The PDK used here is IHP SG13G2 with a modified .lib file: the timing, capacitance and power values were changed, while the .lef, .gds and wire RC files are unchanged. All results below are for the modified .lib, and differ from what the original PDK gives.

--- src/rtl/smc_pkg.sv ---
// Shared SCCB target definitions: FSM state encoding, phase geometry and the
// 3-sample majority helper used by the optional line glitch filter.
package smc_pkg;

  localparam int PHASE_LEN = 9;  // 8 data bits + 1 ACK/NA bit
  localparam int BIT_CNT_W = 4;

  typedef enum logic [3:0] {
    IDLE,
    ID,
    ID_X,
    SUB,
    SUB_X,
    WDAT,
    WDAT_X,
    RDAT,
    RDAT_NA,
    IGNORE
  } smc_state_e;

  function automatic logic maj3(input logic a, input logic b, input logic c);
    return (a & b) | (a & c) | (b & c);
  endfunction

endpackage

--- src/rtl/sccb_tgt_line_mon.sv ---
// SIO_C/SIO_D synchroniser, optional majority filter (SCCB_TGT_GLITCH_FILTER_EN)
// and SCL edge / START / STOP detector. All outputs are clk-domain.
module sccb_tgt_line_mon
  import smc_pkg::*;
(
  input  logic clk,
  input  logic rst,
  input  logic sio_c_i,
  input  logic sio_d_i,
  output logic scl_rise,
  output logic scl_fall,
  output logic start_det,
  output logic stop_det,
  output logic sda
);

  logic [1:0] c_sync, d_sync;
  logic       scl;
  logic       scl_q, sda_q;

  // Synchronisers reset to 1 so an idle bus produces no edges after reset.
  always_ff @(posedge clk or posedge rst) begin
    if (rst) begin
      c_sync <= 2'b11;
      d_sync <= 2'b11;
    end else begin
      c_sync <= {c_sync[0], sio_c_i};
      d_sync <= {d_sync[0], sio_d_i};
    end
  end

`ifdef SCCB_TGT_GLITCH_FILTER_EN
  logic [1:0] c_hist, d_hist;
  logic       c_filt, d_filt;

  // Majority of the current and two previous samples; a 1-clk pulse never wins.
  always_ff @(posedge clk or posedge rst) begin
    if (rst) begin
      c_hist <= 2'b11;
      d_hist <= 2'b11;
      c_filt <= 1'b1;
      d_filt <= 1'b1;
    end else begin
      c_hist <= {c_hist[0], c_sync[1]};
      d_hist <= {d_hist[0], d_sync[1]};
      c_filt <= maj3(c_sync[1], c_hist[0], c_hist[1]);
      d_filt <= maj3(d_sync[1], d_hist[0], d_hist[1]);
    end
  end

  assign scl = c_filt;
  assign sda = d_filt;
`else
  assign scl = c_sync[1];
  assign sda = d_sync[1];
`endif

  always_ff @(posedge clk or posedge rst) begin
    if (rst) begin
      scl_q <= 1'b1;
      sda_q <= 1'b1;
    end else begin
      scl_q <= scl;
      sda_q <= sda;
    end
  end

  assign scl_rise  = scl & ~scl_q;
  assign scl_fall  = ~scl & scl_q;
  assign start_det = scl & scl_q & sda_q & ~sda;
  assign stop_det  = scl & scl_q & ~sda_q & sda;

endmodule

--- src/rtl/sccb_target.sv ---
// SCCB (3-wire-compatible 2-wire) register target: ID / sub-address / data
// phases with burst write and sequential read. Optional SIO line glitch filter
// is enabled by defining SCCB_TGT_GLITCH_FILTER_EN.
module sccb_target
  import smc_pkg::*;
#(
  parameter logic [6:0] SLAVE_ID = 7'h21,
  parameter int         DATA_W   = 8
) (
  input  logic              clk,
  input  logic              rst,
  input  logic              sio_c_i,
  input  logic              sio_d_i,
  output logic              sio_d_oe_o,
  output logic [DATA_W-1:0] reg_addr_o,
  output logic [DATA_W-1:0] reg_wdata_o,
  output logic              reg_wr_o,
  output logic              reg_rd_o,
  input  logic [DATA_W-1:0] reg_rdata_i,
  output logic              busy_o,
  output smc_state_e        dbg_state
);

  localparam logic [BIT_CNT_W-1:0] LAST_DATA = BIT_CNT_W'(PHASE_LEN - 2);
  localparam logic [BIT_CNT_W-1:0] ACK_BIT   = BIT_CNT_W'(PHASE_LEN - 1);

  logic scl_rise, scl_fall, start_det, stop_det, sda;

  sccb_tgt_line_mon u_line_mon (
    .clk       (clk),
    .rst       (rst),
    .sio_c_i   (sio_c_i),
    .sio_d_i   (sio_d_i),
    .scl_rise  (scl_rise),
    .scl_fall  (scl_fall),
    .start_det (start_det),
    .stop_det  (stop_det),
    .sda       (sda)
  );

  smc_state_e           state;
  logic [BIT_CNT_W-1:0] bit_cnt;
  logic [DATA_W-2:0]    rx;
  logic [DATA_W-1:0]    rx_next;
  logic [DATA_W-1:0]    tx;
  logic                 rd_mode;
  logic                 rd_pend;

  assign rx_next   = {rx, sda};
  assign dbg_state = state;

  // Register-side handshake: reg_wr_o is a 1-clk strobe with reg_addr_o and
  // reg_wdata_o valid in that clk; reg_rd_o is a 1-clk request with reg_addr_o
  // valid, and reg_rdata_i must be valid during the clk that follows it.
  always_ff @(posedge clk or posedge rst) begin
    if (rst) begin
      state       <= IDLE;
      bit_cnt     <= '0;
      rx          <= '0;
      tx          <= '0;
      rd_mode     <= 1'b0;
      rd_pend     <= 1'b0;
      sio_d_oe_o  <= 1'b0;
      reg_addr_o  <= '0;
      reg_wdata_o <= '0;
      reg_wr_o    <= 1'b0;
      reg_rd_o    <= 1'b0;
      busy_o      <= 1'b0;
    end else begin
      reg_wr_o <= 1'b0;
      reg_rd_o <= 1'b0;
      rd_pend  <= reg_rd_o;
      if (rd_pend) tx <= reg_rdata_i;

      if (stop_det) begin
        state      <= IDLE;
        bit_cnt    <= '0;
        sio_d_oe_o <= 1'b0;
        busy_o     <= 1'b0;
      end else if (start_det) begin
        state      <= ID;
        bit_cnt    <= '0;
        sio_d_oe_o <= 1'b0;
        busy_o     <= 1'b1;
      end else begin
        case (state)
          ID, SUB, WDAT: begin
            if (scl_rise) begin
              rx <= rx_next[DATA_W-2:0];
              if (bit_cnt == LAST_DATA) begin
                bit_cnt <= ACK_BIT;
                case (state)
                  ID: begin
                    if (rx_next[7:1] == SLAVE_ID) begin
                      state    <= ID_X;
                      rd_mode  <= rx_next[0];
                      reg_rd_o <= rx_next[0];
                    end else begin
                      state <= IGNORE;
                    end
                  end
                  SUB: begin
                    reg_addr_o <= rx_next;
                    state      <= SUB_X;
                  end
                  default: begin
                    reg_wdata_o <= rx_next;
                    reg_wr_o    <= 1'b1;
                    state       <= WDAT_X;
                  end
                endcase
              end else begin
                bit_cnt <= bit_cnt + BIT_CNT_W'(1);
              end
            end
          end

          // ACK is held from the fall after bit 8 until the fall after bit 9.
          ID_X, SUB_X, WDAT_X: begin
            if (scl_rise && bit_cnt == ACK_BIT) bit_cnt <= '0;
            if (scl_fall) begin
              if (bit_cnt == ACK_BIT) begin
                sio_d_oe_o <= 1'b1;
              end else begin
                case (state)
                  ID_X: begin
                    if (rd_mode) begin
                      state      <= RDAT;
                      sio_d_oe_o <= ~tx[DATA_W-1];
                      tx         <= {tx[DATA_W-2:0], 1'b0};
                    end else begin
                      state      <= SUB;
                      sio_d_oe_o <= 1'b0;
                    end
                  end
                  SUB_X: begin
                    state      <= WDAT;
                    sio_d_oe_o <= 1'b0;
                  end
                  default: begin
                    state      <= WDAT;
                    sio_d_oe_o <= 1'b0;
                    reg_addr_o <= reg_addr_o + DATA_W'(1);
                  end
                endcase
              end
            end
          end

          RDAT: begin
            if (scl_fall) begin
              sio_d_oe_o <= ~tx[DATA_W-1];
              tx         <= {tx[DATA_W-2:0], 1'b0};
            end
            if (scl_rise) begin
              if (bit_cnt == LAST_DATA) begin
                bit_cnt <= ACK_BIT;
                state   <= RDAT_NA;
              end else begin
                bit_cnt <= bit_cnt + BIT_CNT_W'(1);
              end
            end
          end

          RDAT_NA: begin
            if (scl_fall) sio_d_oe_o <= 1'b0;
            if (scl_rise) begin
              bit_cnt <= '0;
              if (!sda) begin
                reg_addr_o <= reg_addr_o + DATA_W'(1);
                reg_rd_o   <= 1'b1;
                state      <= RDAT;
              end else begin
                state <= IGNORE;
              end
            end
          end

          default: ;
        endcase
      end
    end
  end

endmodule

--- config.mk ---
export PLATFORM = ihp-sg13g2
export DESIGN_NAME = sccb_target
export DESIGN_NICKNAME = d
export VERILOG_FILES = /design/src/rtl/smc_pkg.sv /design/src/rtl/sccb_tgt_line_mon.sv /design/src/rtl/sccb_target.sv
export SDC_FILE = /design/constraint.sdc
export NUM_CORES = 1
export LEC_CHECK = 0
export ABC_AREA = 1
export BUFFER_PORTS_ARGS = -buffer_cell sg13g2_buf_4
export CORE_ASPECT_RATIO = 1.4
export CORE_MARGIN = 30
export CORE_UTILIZATION = 52
export CTS_CLUSTER_SIZE = 5
export DETAILED_ROUTE_END_ITERATION = 12
export GPL_ROUTABILITY_DRIVEN = 0
export HOLD_SLACK_MARGIN = 0.05
export LIB_FILES = /design/modified/sg13g2_stdcell_typ_1p20V_25C.lib
export PLACE_DENSITY = 0.77
export SYNTH_ARGS = -nofsm -noshare
export SYNTH_HDL_FRONTEND = slang
export SYNTH_SLANG_ARGS = --single-unit
--- constraint.sdc ---
create_clock -name clk -period 0.8 [get_ports clk]
set_input_delay 0.08 -clock clk [delete_from_list [all_inputs] [get_ports clk]]
set_output_delay 0.08 -clock clk [all_outputs]
set_load 0.02 [all_outputs]
--- ihp-sg13g2_excerpts/config.mk ---
# Excerpt of ihp-sg13g2/config.mk
# The design's config.mk overrides what is set with ?=.
export DONT_USE_CELLS += \
sg13g2_lgcp_1 \
sg13g2_sighold \
sg13g2_slgcp_1 \
sg13g2_dfrbp_2
export MIN_ROUTING_LAYER    ?= Metal2
export MAX_ROUTING_LAYER    ?= Metal5
--- ihp-sg13g2_excerpts/tech.lef ---
# Excerpt of ihp-sg13g2/lef/sg13g2_tech.lef
LAYER Metal1
  TYPE ROUTING ;
  DIRECTION HORIZONTAL ;
  PITCH 0.42 ;
  WIDTH 0.16 ;
END Metal1
LAYER Metal2
  TYPE ROUTING ;
  DIRECTION VERTICAL ;
  PITCH 0.48 ;
  WIDTH 0.20 ;
END Metal2
LAYER Metal3
  TYPE ROUTING ;
  DIRECTION HORIZONTAL ;
  PITCH 0.42 ;
  WIDTH 0.20 ;
END Metal3
LAYER Metal4
  TYPE ROUTING ;
  DIRECTION VERTICAL ;
  PITCH 0.48 ;
  WIDTH 0.20 ;
END Metal4
LAYER Metal5
  TYPE ROUTING ;
  DIRECTION HORIZONTAL ;
  PITCH 0.42 ;
  WIDTH 0.20 ;
END Metal5
# Excerpt of ihp-sg13g2/lef/sg13g2_stdcell.lef
SITE CoreSite
  CLASS CORE ;
  SIZE 0.48 BY 3.78 ;
END CoreSite
--- ihp-sg13g2_excerpts/setRC.tcl ---
# Excerpt of ihp-sg13g2/setRC.tcl
# kohm/um and pF/um, for estimates until the routed wires are extracted.
set_layer_rc -layer Metal2 -resistance 2.53519E-03 -capacitance 1.69121E-04
set_layer_rc -layer Metal3 -resistance 1.54329E-03 -capacitance 1.82832E-04
set_layer_rc -layer Metal4 -resistance 6.31424E-04 -capacitance 1.66454E-04
set_layer_rc -layer Metal5 -resistance 6.84051E-04 -capacitance 8.57431E-05
set_wire_rc -signal -resistance 2.07259E-03 -capacitance 1.73072E-04
set_wire_rc -clock -resistance 2.48603E-03 -capacitance 1.44812E-04
--- ihp-sg13g2_excerpts/modified/cells.lib ---
/* modified .lib: these are not the original PDK's values */
/* Excerpt of the modified library that the flow read. Cells: for some kinds of gate, the type with
   the most instances after synthesis of run 1. It also covers part of the worst setup path after
   layout of run 1. Delay tables are given for some arcs of that path, cut to the rows and columns
   near its slews and loads. Further tables are examples, with their first few index points only.
   Other cells, attributes and tables are omitted. */
/* /design/modified/sg13g2_stdcell_typ_1p20V_25C.lib (modified) */
library (sg13g2_stdcell_typ_1p20V_25C) {
  delay_model : table_lookup;
  capacitive_load_unit (1,pf);
  leakage_power_unit : "1pW";
  time_unit : "1ns";
  voltage_unit : "1V";
  nom_voltage : 1.2;
  power_lut_template (POWER_7x7ds1) {
    variable_1 : input_transition_time;
    variable_2 : total_output_net_capacitance;
  }
  lu_table_template (TIMING_DELAY_7x7ds1) {
    variable_1 : input_net_transition;
    variable_2 : total_output_net_capacitance;
  }
  power_lut_template (passive_POWER_7x1ds1) {
    variable_1 : input_transition_time;
  }
  cell (sg13g2_buf_1) {
    area : 7.2576;
    cell_leakage_power : 60.6744;
    pin (X) {
      direction : "output";
      function : "A";
      max_capacitance : 0.3;
      timing () {
        related_pin : "A";
        timing_sense : positive_unate;
        timing_type : combinational;
        cell_fall (TIMING_DELAY_7x7ds1) {
          index_1 ("0.0966, 0.174");
          index_2 ("0.0234, 0.039");
          values ( \
            "0.116552, 0.14521", \
            "0.13404, 0.162788" \
          );
        }
      }
    }
    pin (A) {
      direction : "input";
      capacitance : 0.00224076;
      rise_capacitance : 0.0022698;
      fall_capacitance : 0.00221171;
    }
  }
  cell (sg13g2_dfrbpq_1) {
    area : 48.9888;
    cell_leakage_power : 204.206;
    pin (Q) {
      direction : "output";
      function : "IQ";
      max_capacitance : 0.3;
      timing () {
        related_pin : "CLK";
        timing_sense : non_unate;
        timing_type : rising_edge;
        cell_rise (TIMING_DELAY_7x7ds1) {
          index_1 ("0.0186, 0.0966");
          index_2 ("0.001, 0.0234");
          values ( \
            "0.0812822, 0.115209", \
            "0.100819, 0.135045" \
          );
        }
      }
    }
    pin (CLK) {
      direction : "input";
      capacitance : 0.00254811;
      rise_capacitance : 0.0027318;
      fall_capacitance : 0.00233379;
      internal_power () {
        rise_power (passive_POWER_7x1ds1) {
          index_1 ("0.0186, 0.0966");
          values ( \
            "0.0113782, 0.0109803" \
          );
        }
      }
    }
    pin (D) {
      direction : "input";
      capacitance : 0.00130605;
      rise_capacitance : 0.00129677;
      fall_capacitance : 0.00131534;
    }
    pin (RESET_B) {
      direction : "input";
      capacitance : 0.00467973;
      rise_capacitance : 0.00468886;
      fall_capacitance : 0.00467211;
    }
    ff (IQ,IQN) {
      clear : "RESET_B'";
      clocked_on : "CLK";
      next_state : "D";
    }
  }
  cell (sg13g2_inv_1) {
    area : 5.4432;
    cell_leakage_power : 37.1719;
    pin (Y) {
      direction : "output";
      function : "!(A)";
      max_capacitance : 0.3;
      timing () {
        related_pin : "A";
        timing_sense : negative_unate;
        timing_type : combinational;
        cell_fall (TIMING_DELAY_7x7ds1) {
          index_1 ("0.0186, 0.0966");
          index_2 ("0.001, 0.0234");
          values ( \
            "0.00974306, 0.0353526", \
            "0.0194453, 0.0577465" \
          );
        }
      }
      internal_power () {
        related_pin : "A";
        rise_power (POWER_7x7ds1) {
          index_1 ("0.0186, 0.0966");
          index_2 ("0.001, 0.0234, 0.039");
          values ( \
            "0.0015791, 0.00203063, 0.00202442", \
            "0.00157864, 0.00177928, 0.00185901" \
          );
        }
      }
    }
    pin (A) {
      direction : "input";
      capacitance : 0.00266673;
      rise_capacitance : 0.00271486;
      fall_capacitance : 0.00261861;
    }
  }
  cell (sg13g2_mux2_1) {
    area : 18.144;
    cell_leakage_power : 194.608;
    pin (X) {
      direction : "output";
      function : "(!S*A0)+(S*A1)";
      max_capacitance : 0.3;
      timing () {
        related_pin : "A0";
        timing_sense : positive_unate;
        timing_type : combinational;
        cell_rise (TIMING_DELAY_7x7ds1) {
          index_1 ("0.0186, 0.0966, 0.174");
          index_2 ("0.001, 0.0234");
          values ( \
            "0.0575442, 0.108982", \
            "0.0834113, 0.135091", \
            "0.101014, 0.153344" \
          );
        }
      }
    }
    pin (A0) {
      direction : "input";
      capacitance : 0.00211322;
      rise_capacitance : 0.00214549;
      fall_capacitance : 0.00208094;
    }
    pin (A1) {
      direction : "input";
      capacitance : 0.0021923;
      rise_capacitance : 0.00222444;
      fall_capacitance : 0.00216016;
    }
    pin (S) {
      direction : "input";
      capacitance : 0.00383824;
      rise_capacitance : 0.00387341;
      fall_capacitance : 0.00380306;
    }
  }
  cell (sg13g2_nand2_1) {
    area : 7.2576;
    cell_leakage_power : 64.184;
    pin (Y) {
      direction : "output";
      function : "!(A*B)";
      max_capacitance : 0.3;
      timing () {
        related_pin : "A";
        timing_sense : negative_unate;
        timing_type : combinational;
        cell_rise (TIMING_DELAY_7x7ds1) {
          index_1 ("0.0186, 0.0966");
          index_2 ("0.001, 0.0234");
          values ( \
            "0.011359, 0.0434302", \
            "0.0218528, 0.0647565" \
          );
        }
      }
      timing () {
        related_pin : "B";
        timing_sense : negative_unate;
        timing_type : combinational;
        cell_fall (TIMING_DELAY_7x7ds1) {
          index_1 ("0.0186, 0.0966");
          index_2 ("0.001, 0.0234, 0.039");
          values ( \
            "0.0175304, 0.0640875, 0.0959295", \
            "0.0298472, 0.08253, 0.114764" \
          );
        }
      }
      internal_power () {
        related_pin : "B";
        rise_power (POWER_7x7ds1) {
          index_1 ("0.0186, 0.0966");
          index_2 ("0.001, 0.0234");
          values ( \
            "0.00324167, 0.00348686", \
            "0.00298816, 0.00326064" \
          );
        }
      }
    }
    pin (A) {
      direction : "input";
      capacitance : 0.00187585;
      rise_capacitance : 0.00190297;
      fall_capacitance : 0.00184874;
    }
    pin (B) {
      direction : "input";
      capacitance : 0.00193578;
      rise_capacitance : 0.00201242;
      fall_capacitance : 0.00185913;
    }
  }
  cell (sg13g2_nand3_1) {
    area : 9.072;
    pin (Y) {
      direction : "output";
      function : "!(A*B*C)";
      max_capacitance : 0.3;
      timing () {
        related_pin : "B";
        timing_sense : negative_unate;
        timing_type : combinational;
        cell_fall (TIMING_DELAY_7x7ds1) {
          index_1 ("0.0186, 0.0966");
          index_2 ("0.001, 0.0234, 0.039");
          values ( \
            "0.0266574, 0.0943215, 0.140822", \
            "0.0396504, 0.111533, 0.158268" \
          );
        }
      }
    }
    pin (A) {
      direction : "input";
      capacitance : 0.00187185;
      rise_capacitance : 0.00189523;
      fall_capacitance : 0.00184847;
    }
    pin (B) {
      direction : "input";
      capacitance : 0.00195617;
      rise_capacitance : 0.00202469;
      fall_capacitance : 0.00188765;
    }
    pin (C) {
      direction : "input";
      capacitance : 0.00193646;
      rise_capacitance : 0.00201516;
      fall_capacitance : 0.00185776;
    }
  }
  cell (sg13g2_o21ai_1) {
    area : 9.072;
    cell_leakage_power : 74.7176;
    pin (Y) {
      direction : "output";
      function : "!((A1+A2)*B1)";
      max_capacitance : 0.3;
      timing () {
        related_pin : "A2";
        timing_sense : negative_unate;
        timing_type : combinational;
        cell_rise (TIMING_DELAY_7x7ds1) {
          index_1 ("0.0186, 0.0966");
          index_2 ("0.001, 0.0234, 0.039");
          values ( \
            "0.0538051, 0.199055, 0.297837", \
            "0.0808656, 0.231833, 0.330939" \
          );
        }
      }
    }
    pin (A1) {
      direction : "input";
      capacitance : 0.00219151;
      rise_capacitance : 0.00225172;
      fall_capacitance : 0.0021313;
    }
    pin (A2) {
      direction : "input";
      capacitance : 0.00217139;
      rise_capacitance : 0.0022929;
      fall_capacitance : 0.00204988;
    }
    pin (B1) {
      direction : "input";
      capacitance : 0.00208626;
      rise_capacitance : 0.00214475;
      fall_capacitance : 0.00202777;
    }
  }
  cell (sg13g2_xnor2_1) {
    area : 14.5152;
    cell_leakage_power : 114.913;
    pin (Y) {
      direction : "output";
      function : "!(A^B)";
      max_capacitance : 0.3;
      timing () {
        related_pin : "A";
        timing_sense : non_unate;
        timing_type : combinational;
        cell_rise (TIMING_DELAY_7x7ds1) {
          index_1 ("0.0186, 0.0966, 0.174");
          index_2 ("0.001, 0.0234");
          values ( \
            "0.0326377, 0.111849", \
            "0.0491627, 0.13115", \
            "0.0594283, 0.14782" \
          );
        }
      }
    }
    pin (A) {
      direction : "input";
      capacitance : 0.00382282;
      rise_capacitance : 0.00384539;
      fall_capacitance : 0.00380025;
    }
    pin (B) {
      direction : "input";
      capacitance : 0.00346005;
      rise_capacitance : 0.00347453;
      fall_capacitance : 0.00344557;
    }
  }
}
Results with the modified .lib:
Cells and area after synthesis of run 1, for the excerpt's cell types
instances and area
  cell                          number  area (um^2)
  nand2_1                       138     1,001.5
  inv_1                         64      348.4
  dfrbpq_1                      51      2,498.4
  nand3_1                       44      399.2
  o21ai_1                       23      208.7
  buf_1                         2       14.5
  mux2_1                        1       18.1
  xnor2_1                       1       14.5
  types not in the excerpt (9)  35      362.9
  total                         359     4,866.2

Slew, load and delay along the final worst setup path of run 1
With extracted wires. A load is pins plus wire; the timer also models wire resistance, so a delay can differ from the table's value at that load.

launch
  path kind = register -> register
  clock arrival at the launching flip-flop = 0.1871 ns

arc by arc
  cell      arc       edge in and out  input wire delay (ns)  input slew (ns)  load (pF)  cell delay (ns)
  dfrbpq_1  CLK to Q  rise to rise     0.0000                 0.0434           0.0173     0.1121
  inv_1     A to Y    rise to fall     0.0002                 0.0407           0.0091     0.0230
  nand2_1   B to Y    fall to rise     0.0000                 0.0182           0.0036     0.0169
  inv_1     A to Y    rise to fall     0.0000                 0.0136           0.0130     0.0223
  nand2_1   A to Y    fall to rise     0.0000                 0.0214           0.0187     0.0372
  nand3_1   B to Y    rise to fall     0.0003                 0.0421           0.0238     0.1003
  buf_1     A to X    fall to fall     0.0005                 0.1058           0.0259     0.1231
  o21ai_1   A2 to Y   fall to rise     0.0003                 0.0713           0.0057     0.1036
  nand2_1   B to Y    rise to fall     0.0001                 0.0886           0.0065     0.0414
  nand2_1   A to Y    fall to rise     0.0001                 0.0269           0.0037     0.0165

end of the path
  data arrival time = 0.7850 ns
  required time = 0.9269 ns
  slack = 0.1419 ns

Results with the modified .lib:
==> impl_results.md, run 1 <==
- Path depth of the worst reg2reg path: 9
- Complex-gate fraction of the synthesized area: 0.0429
- Final period util: 0.823
- Wire length per cell: 21.7 um
- Max Fclk: 1520 MHz
- Commonest non-fill, non-tap cell in the layout: nand2_1
- Reg power frac: 0.558
- Clock Latency Late Sink: 0.19 ns
- Tightest Pin Transition: 0.171 ns
- Crit Path Max Fanout: 8
- Slew HR: 0.932
- Iteration-0 DRC count of the detailed router: 108
- Clock root cell: buf_4
- Status: finished clean
- Setup crit end kind: flop
- Final ANT Viol Nets: 0
- Core area: 9200 um2
- Fraction of layout cells with a size suffix above 1: 0.133
- Post-DP HPWL: 7400 um
- Initial antenna violation count: 0
- GRT overflow: 0
- Yosys top cell area share: 0.513
- Die W: 142 um
- First-pass GRT wire length: 15200 um
- Count of input and output buffers: 35
- Mux share of post-synthesis cell area: 0.00373
- DR WL Metal4: 416 um
- Worst EP required: 0.93 ns
- Max Root-Sink Buffers: 2
- Diode count: 0
- Largest net degree at the start of global routing: 9
- Final Hold Fails: 0
- Top cells by area, synth: dfrbpq_1 51%, nand2_1 21%, nand3_1 8.2%, inv_1 7.2%, o21ai_1 4.3%
- CP dominant cell by count: nand2_1
- Max-fanout violation count: 0
- YS warnings: 1
- Startpoint types: flop
- Max-cap violation count: 0
- Num ports: 36
- Most frequent cells in the layout: 138 x nand2_1, 69 x inv_1, 51 x dfrbpq_1
- Min-Delay Path Class: input pin to flop
- Synth area leader: dfrbpq_1
- Drt first pass iters: 4
- Switching Fraction: 0.257
- Post-synthesis instance area: 4870 um2
- Vias in the first global route: 2383
- Die area: 24700 um2
- CP Cell Sequence: inv_1 -> nand2_1 -> inv_1 -> nand2_1 -> nand3_1 -> buf_1 -> o21ai_1 -> nand2_1 -> nand2_1
- Final-stage net count: 436
- Clk slew on worst S/H paths: 0.04 ns
- Cells after synthesis: 359
- Post-CTS Setup Inserts: 0
- Clock power frac: 0.117
- Synth Register Bits: 51
- Hold path cells: 4
- Sink Count: 51
- Sequential area share after synthesis: 0.513
- Endpoints failing setup: 0
- Drt drc: 0
- CTS buffer count: 9
- Max VDD drop: 18.2 mV
- Die height: 174 um
- Main combinational cell family by area after synthesis: simple AND/OR/NAND/NOR gates
- Wl on Metal2: 5440 um
- Library cells used by synthesis: 17
- Core Rows: 30
- Synth Net Count: 371
- Final number of max-transition violations: 0
- Via density: 5.60
- N_taps: 0
- P_leak: 106 nW
- Htree depth: 3
- Critical Path Max Stage Delay: 0.12 ns
- Max Clock Skew: 0.00704 ns
- RSZ-0062 raised after global routing: false
- Internal power: 6.14 mW
- Crit path DAT: 0.78 ns
- Min Hold Slack: 0.0625 ns
- Mean post-synth cell area: 13.6 um2
- Crit path max-delay cell type: buf_1
- Fill cells: 507
- Pwr Density: 1440 nW/um2
- Fin crit period: 0.658 ns
- Initial Util: 0.529
- Simple-Gate Fraction of Synth Area: 0.343
- CP Class: flop to flop
- Area Overhead vs Synth: 17.8%
- WL Metal3: 3420 um
- Vias: 2393
- GRT Total Usage: 0.0539
- Comb pwr share: 0.325
- TNS Setup: 0 ns
- Routed WL: 9290 um
- CTS tree: done
- P_sw: 2.12 mW
- Xor/xnor share of the synthesized area: 0.00597
metrics by stage:
step                      instance area (um2)   util  std cells  worst slack, ns  power [mW]
final                                    5730  0.623        427            0.142        8.25
after floorplan                          4870      -        359            0.255        6.44
after detailed placement                 5430  0.590        404            0.145        7.29
after global routing                     5730  0.623        427           0.0560        8.77
after CTS                                5730  0.623        427            0.128        8.30
after global placement                   5430  0.590        404            0.195        7.21
routing by layer:
metal   part of all wire  global-route usage
Metal5           0.00086                   0
Metal3              0.37              0.0710
Metal4             0.045             0.00416
Metal2              0.59               0.149
power groups by stage:
| stage | Sequential (mW) | Clock [mW] | Combinational (mW) |
|---|---|---|---|
| after floorplan | 4.69 | 0 | 1.74 |
| after global placement | 4.63 | 0 | 2.58 |
| after detailed placement | 4.65 | 0 | 2.65 |
| after CTS | 4.61 | 0.997 | 2.70 |
| after global routing | 4.65 | 1.08 | 3.03 |
| final | 4.61 | 0.965 | 2.68 |
final timing paths:
path / startpoint / endpoint / slack [ns]
max: dbg_state[2] / reg_addr_o[1] / 0.14
min in group asynchronous: rst / rx[5] / 0.15
min: reg_rdata_i[0] / tx[0] / 0.06
max reg2reg: dbg_state[2] / reg_addr_o[1] / 0.14
max in group asynchronous: rst / reg_addr_o[5] / 0.45
min reg2reg: u_line_mon.d_sync[0] / u_line_mon.d_sync[1] / 0.10
registers in the layout, indices dropped and copies added, names as in the netlist, 2 cells and up:
signal and count:
bit_cnt 4, dbg_state 4, reg_addr_o 8, reg_wdata_o 8
rx 7, tx 8, u_line_mon.c_sync 2, u_line_mon.d_sync 2
critical path: cells and delay by family (launching register included):
| family | cells | cell delay (ns) |
|---|---|---|
| and+or+nand+nor | 5 | 0.22 |
| buffers and inverters | 3 | 0.16 |
| DFF | 1 | 0.11 |
| AOI/OAI and AO/OA | 1 | 0.10 |
cells by family (layout without fill, tap and decap cells):
family                 count (synthesis)  count (layout)
AND/OR/NAND/NOR                      209             209
buffers and inverters                 73             141
flip-flops                            51              51
multiplexers                           1               1
XOR/XNOR                               2               2
AO/OA/AOI/OAI                         23              23
cell type report:
type	instances	area (um2)	area share
clock buffer	9	131	0.0228
inverter	68	381	0.0665
timing repair buffer	59	769	0.134
sequential	51	2500	0.436
multi-input combinational	235	1930	0.336
clock inverter	5	27.2	0.00475
cell usage after synthesis:
master / instances
buf_8: 1
inv_4: 1
buf_1: 2
nand3_1: 44
nand4_1: 7
mux2_1: 1
buf_4: 1
xor2_1: 1
buf_2: 1
o21ai_1: 23
inv_2: 3
inv_1: 64
nand2_1: 138
dfrbpq_1: 51
xnor2_1: 1
nand2b_1: 14
nand2_2: 6
what timing repair did:
item | 4_1_cts | 5_1_grt
hold endpoints to repair | 9 | 0
gates resized for setup | 0 | 0
setup endpoints to repair | 0 | 0
hold buffers | 9 | 0
(Power assumes the default switching activity.)
==> run 2: changes to the inputs <==
--- a/config.mk
+++ b/config.mk
@@ -5,17 +5,17 @@
 export SDC_FILE = /design/constraint.sdc
 export NUM_CORES = 1
 export LEC_CHECK = 0
-export ABC_AREA = 1
+export ABC_AREA = 0
 export BUFFER_PORTS_ARGS = -buffer_cell sg13g2_buf_4
 export CORE_ASPECT_RATIO = 1.4
 export CORE_MARGIN = 30
-export CORE_UTILIZATION = 52
+export CORE_UTILIZATION = 58
 export CTS_CLUSTER_SIZE = 5
 export DETAILED_ROUTE_END_ITERATION = 12
 export GPL_ROUTABILITY_DRIVEN = 0
 export HOLD_SLACK_MARGIN = 0.05
 export LIB_FILES = /design/modified/sg13g2_stdcell_typ_1p20V_25C.lib
-export PLACE_DENSITY = 0.77
+export PLACE_DENSITY = 0.82
 export SYNTH_ARGS = -nofsm -noshare
 export SYNTH_HDL_FRONTEND = slang
 export SYNTH_SLANG_ARGS = --single-unit
Results with the modified .lib:
==> run 2 against run 1 <==
  * The run now ends with setup timing unresolved
  * Synthesized cell count fell by 19%
  * First-iteration DRC count rose by 93%
  * Global-route usage rose by 0.46 points
  * Clock-buffer cell count did not move
  * Worst hold slack improved by 0.031 ns
==> impl_results.md, run 2 <==
- GRT overflow: 0 (unchanged)
- Slew HR: 0.916 (-0.0155)
- N_taps: 0 (unchanged)
- DR WL Metal4: 865 um (+110%)
- Library cells used by synthesis: 32 (+15)
- Area Overhead vs Synth: 24.8%
- Die area: 23600 um2 (-4.4%)
- Drt first pass iters: 4 (unchanged)
- Wire length per cell: 25.9 um (+19%)
- Max Fclk: 1240 MHz (-18%)
- Fraction of layout cells with a size suffix above 1: 0.226 (+0.0929)
- Synth Register Bits: 51 (unchanged)
- Synth area leader: dfrbpq_1
- Top cells by area, synth: dfrbpq_1 50%, mux2_1 9.0%, o21ai_1 4.5%, or4_1 2.9%, a221oi_1 2.3%
- Drt drc: 0 (unchanged)
- Crit path DAT: 0.93 ns (+0.15 ns)
- Final Hold Fails: 0 (unchanged)
- Multi-input gate area: 2330 um2 (+21%)
- Yosys top cell area share: 0.496 (-0.0177)
- Fin crit period: 0.806 ns (+0.147 ns)
- Max-fanout violation count: 0 (unchanged)
- Iteration-0 DRC count of the detailed router: 208 (+93%)
- Initial Util: 0.588 (+0.0587)
- Setup crit end kind: flop
- Cell area after layout: 6290 um2 (+9.7%)
- Final number of max-transition violations: 0 (unchanged)
- Startpoint types: flop
- Commonest non-fill, non-tap cell in the layout: buf_1
- Die W: 139 um (-2.1%)
- Final ANT Viol Nets: 0 (unchanged)
- Die height: 170 um (-2.4%)
- Clk slew on worst S/H paths: 0.05 ns (about the same)
- Max Clock Skew: 0.0129 ns (+0.00590 ns)
- Vias: 2640 (+10%)
- Final period util: 1.01 (+0.184)
- Htree depth: 3 (unchanged)
- Post-synth top cells: 51 x dfrbpq_1, 25 x mux2_1, 25 x o21ai_1
- CTS tree: done
- Sink Count: 51 (unchanged)
- Post-synthesis instance area: 5040 um2 (+3.6%)
- Via density: 6.57 (+17%)
- Wl on Metal2: 5810 um (+6.7%)
- Routed WL: 10400 um (+12%)
- Vias in the first global route: 2382 (-0.042%)
- Crit Path Max Fanout: 4 (-4)
- Count of input and output buffers: 35 (unchanged)
- Max VDD drop: 8.03 mV (-56%)
- Initial antenna violation count: 0 (unchanged)
- First-pass GRT wire length: 15600 um (+2.6%)
- Placed insts: 368 (-8.9%)
- Fin util: 0.733 (+0.110)
- Post-synth top flop: dfrbpq_1
- Sequential standard cell area: 2510 um2 (+0.44%)
- YS warnings: 1 (unchanged)
- P_leak: 82.9 nW (-21%)
- Largest net degree at the start of global routing: 9 (unchanged)
- Min-Delay Path Class: input pin to flop
- Tightest Pin Transition: 0.210 ns (+0.0389 ns)
- Diode count: 0 (unchanged)
- Setup WS post-layout: -0.00562 ns (-0.147 ns)
- Worst EP required: 0.93 ns (about the same)
- RSZ-0062 raised after global routing: true
- Status: finished, violations left
- Failing checks: setup timing
- Cells after synthesis: 291 (-19%)
- Num ports: 36 (unchanged)
- Sequential area share after synthesis: 0.496 (-0.0177)
- Finished Layout Cells: 402 (-5.9%)
- Synth Net Count: 303 (-18%)
- Most frequent cells in the layout: 59 x buf_1, 45 x dfrbpq_1, 45 x buf_4
- Cell Area, Placed: 5870 um2 (+8.1%)
- CP Class: flop to flop
- Biggest regs: reg_addr_o: 8 flops, reg_wdata_o: 8 flops, tx: 8 flops
- Pwr Density: 953 nW/um2 (-34%)
- Max-cap violation count: 0 (unchanged)
- Mean post-synth cell area: 17.3 um2 (+28%)
- Core Rows: 29 (-3.3%)
- Post-DP HPWL: 7930 um (+7.2%)
- Endpoints failing setup: 1 (+1)
- CTS buffer count: 9 (unchanged)
- GRT Total Usage: 0.0586 (+0.00461)
- Clock Latency Late Sink: 0.19 ns (about the same)
- WL Metal3: 3720 um (+8.6%)
- Max Root-Sink Buffers: 2 (unchanged)
- Fill cells: 377 (-26%)
- Most frequent cell after synthesis: dfrbpq_1
- Final-stage net count: 411 (-5.7%)
- Core area: 8580 um2 (-6.8%)
- Clock root cell: buf_4
## run 2: cell types whose count changed in the layout (fill, tap and decap cells not counted), sizes merged, moves of 9 or more
cell	before	now
a21oi	0	10
a22oi	0	9
buf	59	122
inv	73	26
mux2	1	30
nand2	144	12
nand3	44	9
nor2	0	16
nor2b	0	9
nor3	0	12
or4	0	10
## run 2: report_power, final
| group | switching [mW] | internal, mW | total (mW) |
|---|---|---|---|
| Combinational | 0.425 | 0.521 | 0.946 |
| Sequential | 0.173 | 3.91 | 4.08 |
| Clock | 0.540 | 0.419 | 0.959 |
| Total | 1.14 | 4.85 | 5.99 |
## run 2: path summary, 6_finish.rpt
path	from	end	slack, ns	cells after the start
max in group asynchronous	rst	tx[7]	0.53	4
min in group asynchronous	rst	dbg_state[1]	0.11	3
hold / removal	reg_rdata_i[3]	tx[3]	0.09	3
setup / recovery	bit_cnt[0]	dbg_state[2]	-0.006	7
hold reg to reg	reg_rd_o	rd_pend	0.10	0
setup reg to reg	bit_cnt[0]	dbg_state[2]	-0.006	7
## run 2: cells by family after synthesis
family / synth area share
and+or+nand+nor: 0.224
AOI/OAI and AO/OA: 0.113
DFF: 0.496
buffers and inverters: 0.0551
muxes: 0.110
xor gates and xnor gates: 0.00288
## run 2: what timing repair did
item / 4_1_cts / 5_1_grt
resized for setup: 3 / 23
setup buffers: 0 / 18
hold endpoints to repair: 2 / 1
setup endpoints to repair: 7 / 32
hold buffers: 2 / 1
pin swaps: 1 / 17
## run 2: critical path: stages (launching register included)
cell and delay (ns):
dfrbpq_2 0.10, nand3_1 0.06, nor4_2 0.15, buf_1 0.09, a221oi_1 0.05, buf_1 0.08, or4_1 0.15, a21oi_1 0.04
## run 2: area by class of cell
type | instances | share of cell area
repair buffers | 116 | 0.187
multi-input cells | 200 | 0.370
clock inverters | 5 | 0.00433
flip-flops and latches | 51 | 0.399
clock buffers | 9 | 0.0208
inverters | 21 | 0.0185
## run 2: per-stage QoR
stage | hold WS [ns] | setup TNS [ns] | total power, mW | setup WS (ns)
after global placement | 0.0944 | 0 | 4.96 | 0.0258
after CTS | 0.0594 | 0 | 5.95 | 0.000233
after floorplan | 0.0940 | -0.545 | 4.62 | -0.0681
final | 0.0937 | -0.00562 | 5.99 | -0.00562
after detailed placement | 0.0958 | -0.000163 | 5.00 | -0.000163
after global routing | 0.0790 | -0.308 | 6.19 | -0.0362
## run 2: metal layers
| layer | share of wire | GRT usage | vias to the layer above |
|---|---|---|---|
| Metal1 | - | - | 1300 |
| Metal2 | 0.56 | 0.172 | 1200 |
| Metal3 | 0.36 | 0.0718 | 135 |
| Metal4 | 0.083 | 0.00410 | 5 |
| Metal5 | 0.0034 | 0 | - |
==> run 3: changes to the inputs <==
--- a/config.mk
+++ b/config.mk
@@ -6,7 +6,7 @@
 export NUM_CORES = 1
 export LEC_CHECK = 0
 export ABC_AREA = 0
-export BUFFER_PORTS_ARGS = -buffer_cell sg13g2_buf_4
+export BUFFER_PORTS_ARGS = -buffer_cell sg13g2_buf_2
 export CORE_ASPECT_RATIO = 1.4
 export CORE_MARGIN = 30
 export CORE_UTILIZATION = 58
@@ -16,6 +16,7 @@
 export HOLD_SLACK_MARGIN = 0.05
 export LIB_FILES = /design/modified/sg13g2_stdcell_typ_1p20V_25C.lib
 export PLACE_DENSITY = 0.82
+export RECOVER_POWER = 25
 export SYNTH_ARGS = -nofsm -noshare
 export SYNTH_HDL_FRONTEND = slang
 export SYNTH_SLANG_ARGS = --single-unit
Results with the modified .lib:
==> run 3 against run 2 <==
  * The flow still finishes with violations (setup timing)
  * Combinational power fell by 5.4%
  * Sequential cell count did not move
  * Register-to-register slack barely moved
  * Sequential share of layout area rose by 0.79 points
  * Clock-buffer cell count rose by 2
  * Critical endpoint is now reg_addr_o[7]
  * Final area fell by 2.2%
  * First-iteration DRC count fell by 1.4%
  * Worst setup slack got worse by 0.014 ns
==> impl_results.md, run 3 (synthesis results as in run 2) <==
- Max Fclk: 1220 MHz (-1.7%)
- Core area: 8580 um2 (unchanged)
- Die W: 139 um (unchanged)
- Max Clock Skew: 0.00968 ns (-0.00326 ns)
- Crit Reg-Reg Startpoint: dbg_state[2]
- Drt drc: 0 (unchanged)
- Final Hold Fails: 0 (unchanged)
- RSZ-0062 raised after global routing: true
- Max Root-Sink Buffers: 2 (unchanged)
- Count of input and output buffers: 35 (unchanged)
- Largest net degree at the start of global routing: 9 (unchanged)
- P_leak: 83.2 nW (+0.27%)
- R2R setup slack: -0.02 ns (about the same)
- Worst EP required: 0.92 ns (about the same)
- CP Class: flop to flop
- Via density: 6.66 (+1.4%)
- Drt first pass iters: 4 (unchanged)
- Startpoint types: flop
- Fill cells: 390 (+3.4%)
- Slew HR: 0.900 (-0.0165)
- Final period util: 1.02 (+0.0173)
- Min-Delay Path Class: input pin to async pin
- Pwr Density: 971 nW/um2 (+1.9%)
- N_taps: 0 (unchanged)
- DR top layer: Metal5
- Final-stage net count: 412 (+0.24%)
- Fraction of layout cells with a size suffix above 1: 0.222 (-0.00415)
- Sink Count: 51 (unchanged)
- Wire length per cell: 27.0 um (+4.0%)
- Cell area after layout: 6150 um2 (-2.2%)
- Wl on Metal2: 5960 um (+2.6%)
- Max VDD drop: 5.01 mV (-38%)
- Htree depth: 3 (unchanged)
- Post-DP HPWL: 8040 um (+1.3%)
- Tightest Pin Transition: 0.251 ns (+0.0413 ns)
- Clock Latency Late Sink: 0.19 ns (about the same)
- CTS tree: done
- Crit path DAT: 0.94 ns (about the same)
- Biggest regs: reg_addr_o: 8 flops, reg_wdata_o: 8 flops, tx: 8 flops
- Vias: 2696 (+2.1%)
- Final number of max-transition violations: 0 (unchanged)
- Fin crit period: 0.819 ns (+0.0138 ns)
- GRT Total Usage: 0.0610 (+0.00241)
- Final ANT Viol Nets: 0 (unchanged)
- CTS buffer count: 9 (unchanged)
- Cell Area, Placed: 5740 um2 (-2.1%)
- Status: finished, violations left
- WL Metal3: 4030 um (+8.3%)
- Endpoints failing setup: 5 (+4)
- First-pass GRT wire length: 16100 um (+3.8%)
- GRT overflow: 0 (unchanged)
- Iteration-0 DRC count of the detailed router: 205 (-1.4%)
- Crit Path Max Fanout: 8 (+4)
- Clk slew on worst S/H paths: 0.05 ns (about the same)
- Core Rows: 29 (unchanged)
- Max-cap violation count: 0 (unchanged)
- Die area: 23600 um2 (unchanged)
- Initial Util: 0.588 (unchanged)
- Diode count: 0 (unchanged)
- DR WL Metal4: 935 um (+8.1%)
- Path depth of the worst reg2reg path: 6 (-1)
- Setup WS post-layout: -0.0195 ns (-0.0138 ns)
- Failing checks: setup timing
- Area Overhead vs Synth: 22.1%
- Die height: 170 um (unchanged)
- Clock root cell: buf_4
- Most frequent cells in the layout: 62 x buf_1, 50 x buf_2, 48 x dfrbpq_1
- Routed WL: 10900 um (+4.7%)
- Reg-to-Reg End: reg_addr_o[7]
- Setup crit end kind: flop
- Max-fanout violation count: 0 (unchanged)
- Num ports: 36 (unchanged)
- Place WS: -0.0623 ns (-0.0622 ns)
- Vias in the first global route: 2534 (+6.4%)
- Initial antenna violation count: 0 (unchanged)
- Commonest non-fill, non-tap cell in the layout: buf_1
==> run 3: cell types whose count changed in the layout (fill, tap and decap cells not counted), sizes merged <==
cell  before  now
buf      122  125
==> run 3: where the power goes <==
part           switching (mW)  internal (mW)
clock network           0.553          0.446
logic                   0.420          0.475
registers               0.175           3.90
==> run 3: worst max-delay path by stage <==
stage / startpoint / to / depth (start not counted)
detailed placement: u_line_mon.c_sync[1] / reg_addr_o[3] / 6
global route: dbg_state[2] / reg_addr_o[7] / 6
global placement: u_line_mon.c_sync[1] / reg_addr_o[3] / 6
CTS: dbg_state[2] / reg_addr_o[1] / 6
floorplan: u_line_mon.c_sync[1] / reg_wdata_o[0] / 7
finish: dbg_state[2] / reg_addr_o[7] / 6
==> run 3: per-stage QoR <==
step | setup TNS [ns] | power [mW] | utilization | std cells | hold slack, ns
3_5_place_dp | -0.281 | 4.95 | 0.670 | 375 | 0.0958
3_3_place_gp | -0.0132 | 4.91 | 0.670 | 375 | 0.0943
2_1_floorplan | -0.545 | 4.62 | - | 291 | 0.0940
6_report | -0.0462 | 5.97 | 0.717 | 405 | 0.0637
4_1_cts | 0 | 5.93 | 0.695 | 393 | 0.0563
5_1_grt | -0.599 | 6.20 | 0.717 | 405 | 0.0537
==> run 3: metal layers <==
metal | track usage | up-vias
Metal4 | 0.00176 | 2
Metal2 | 0.173 | 1249
Metal3 | 0.0810 | 136
Metal5 | 0 | -
Metal1 | - | 1309
==> run 3: repair_timing <==
action,in CTS,in global routing
setup endpoints to repair,6,28
setup buffers,0,11
hold buffers,2,1
resized for setup,2,24
pin swaps,0,16
hold endpoints to repair,2,1
==> run 3: critical path, stage by stage, from the launching register on <==
cell and delay (ns):
dfrbpq_2 0.12, or2_1 0.11, o21ai_1 0.12, a22oi_1 0.10, buf_2 0.10, or4_1 0.17
o21ai_1 0.03
==> run 3: area by class of cell <==
| cell class | instances | area [um2] | area share |
|---|---|---|---|
| flip-flops and latches | 51 | 2500 | 0.407 |
| multi-input cells | 200 | 2350 | 0.381 |
| repair buffers | 117 | 1010 | 0.165 |
| clock buffers | 11 | 145 | 0.0236 |
| inverters | 21 | 116 | 0.0189 |
| clock inverters | 5 | 27.2 | 0.00442 |
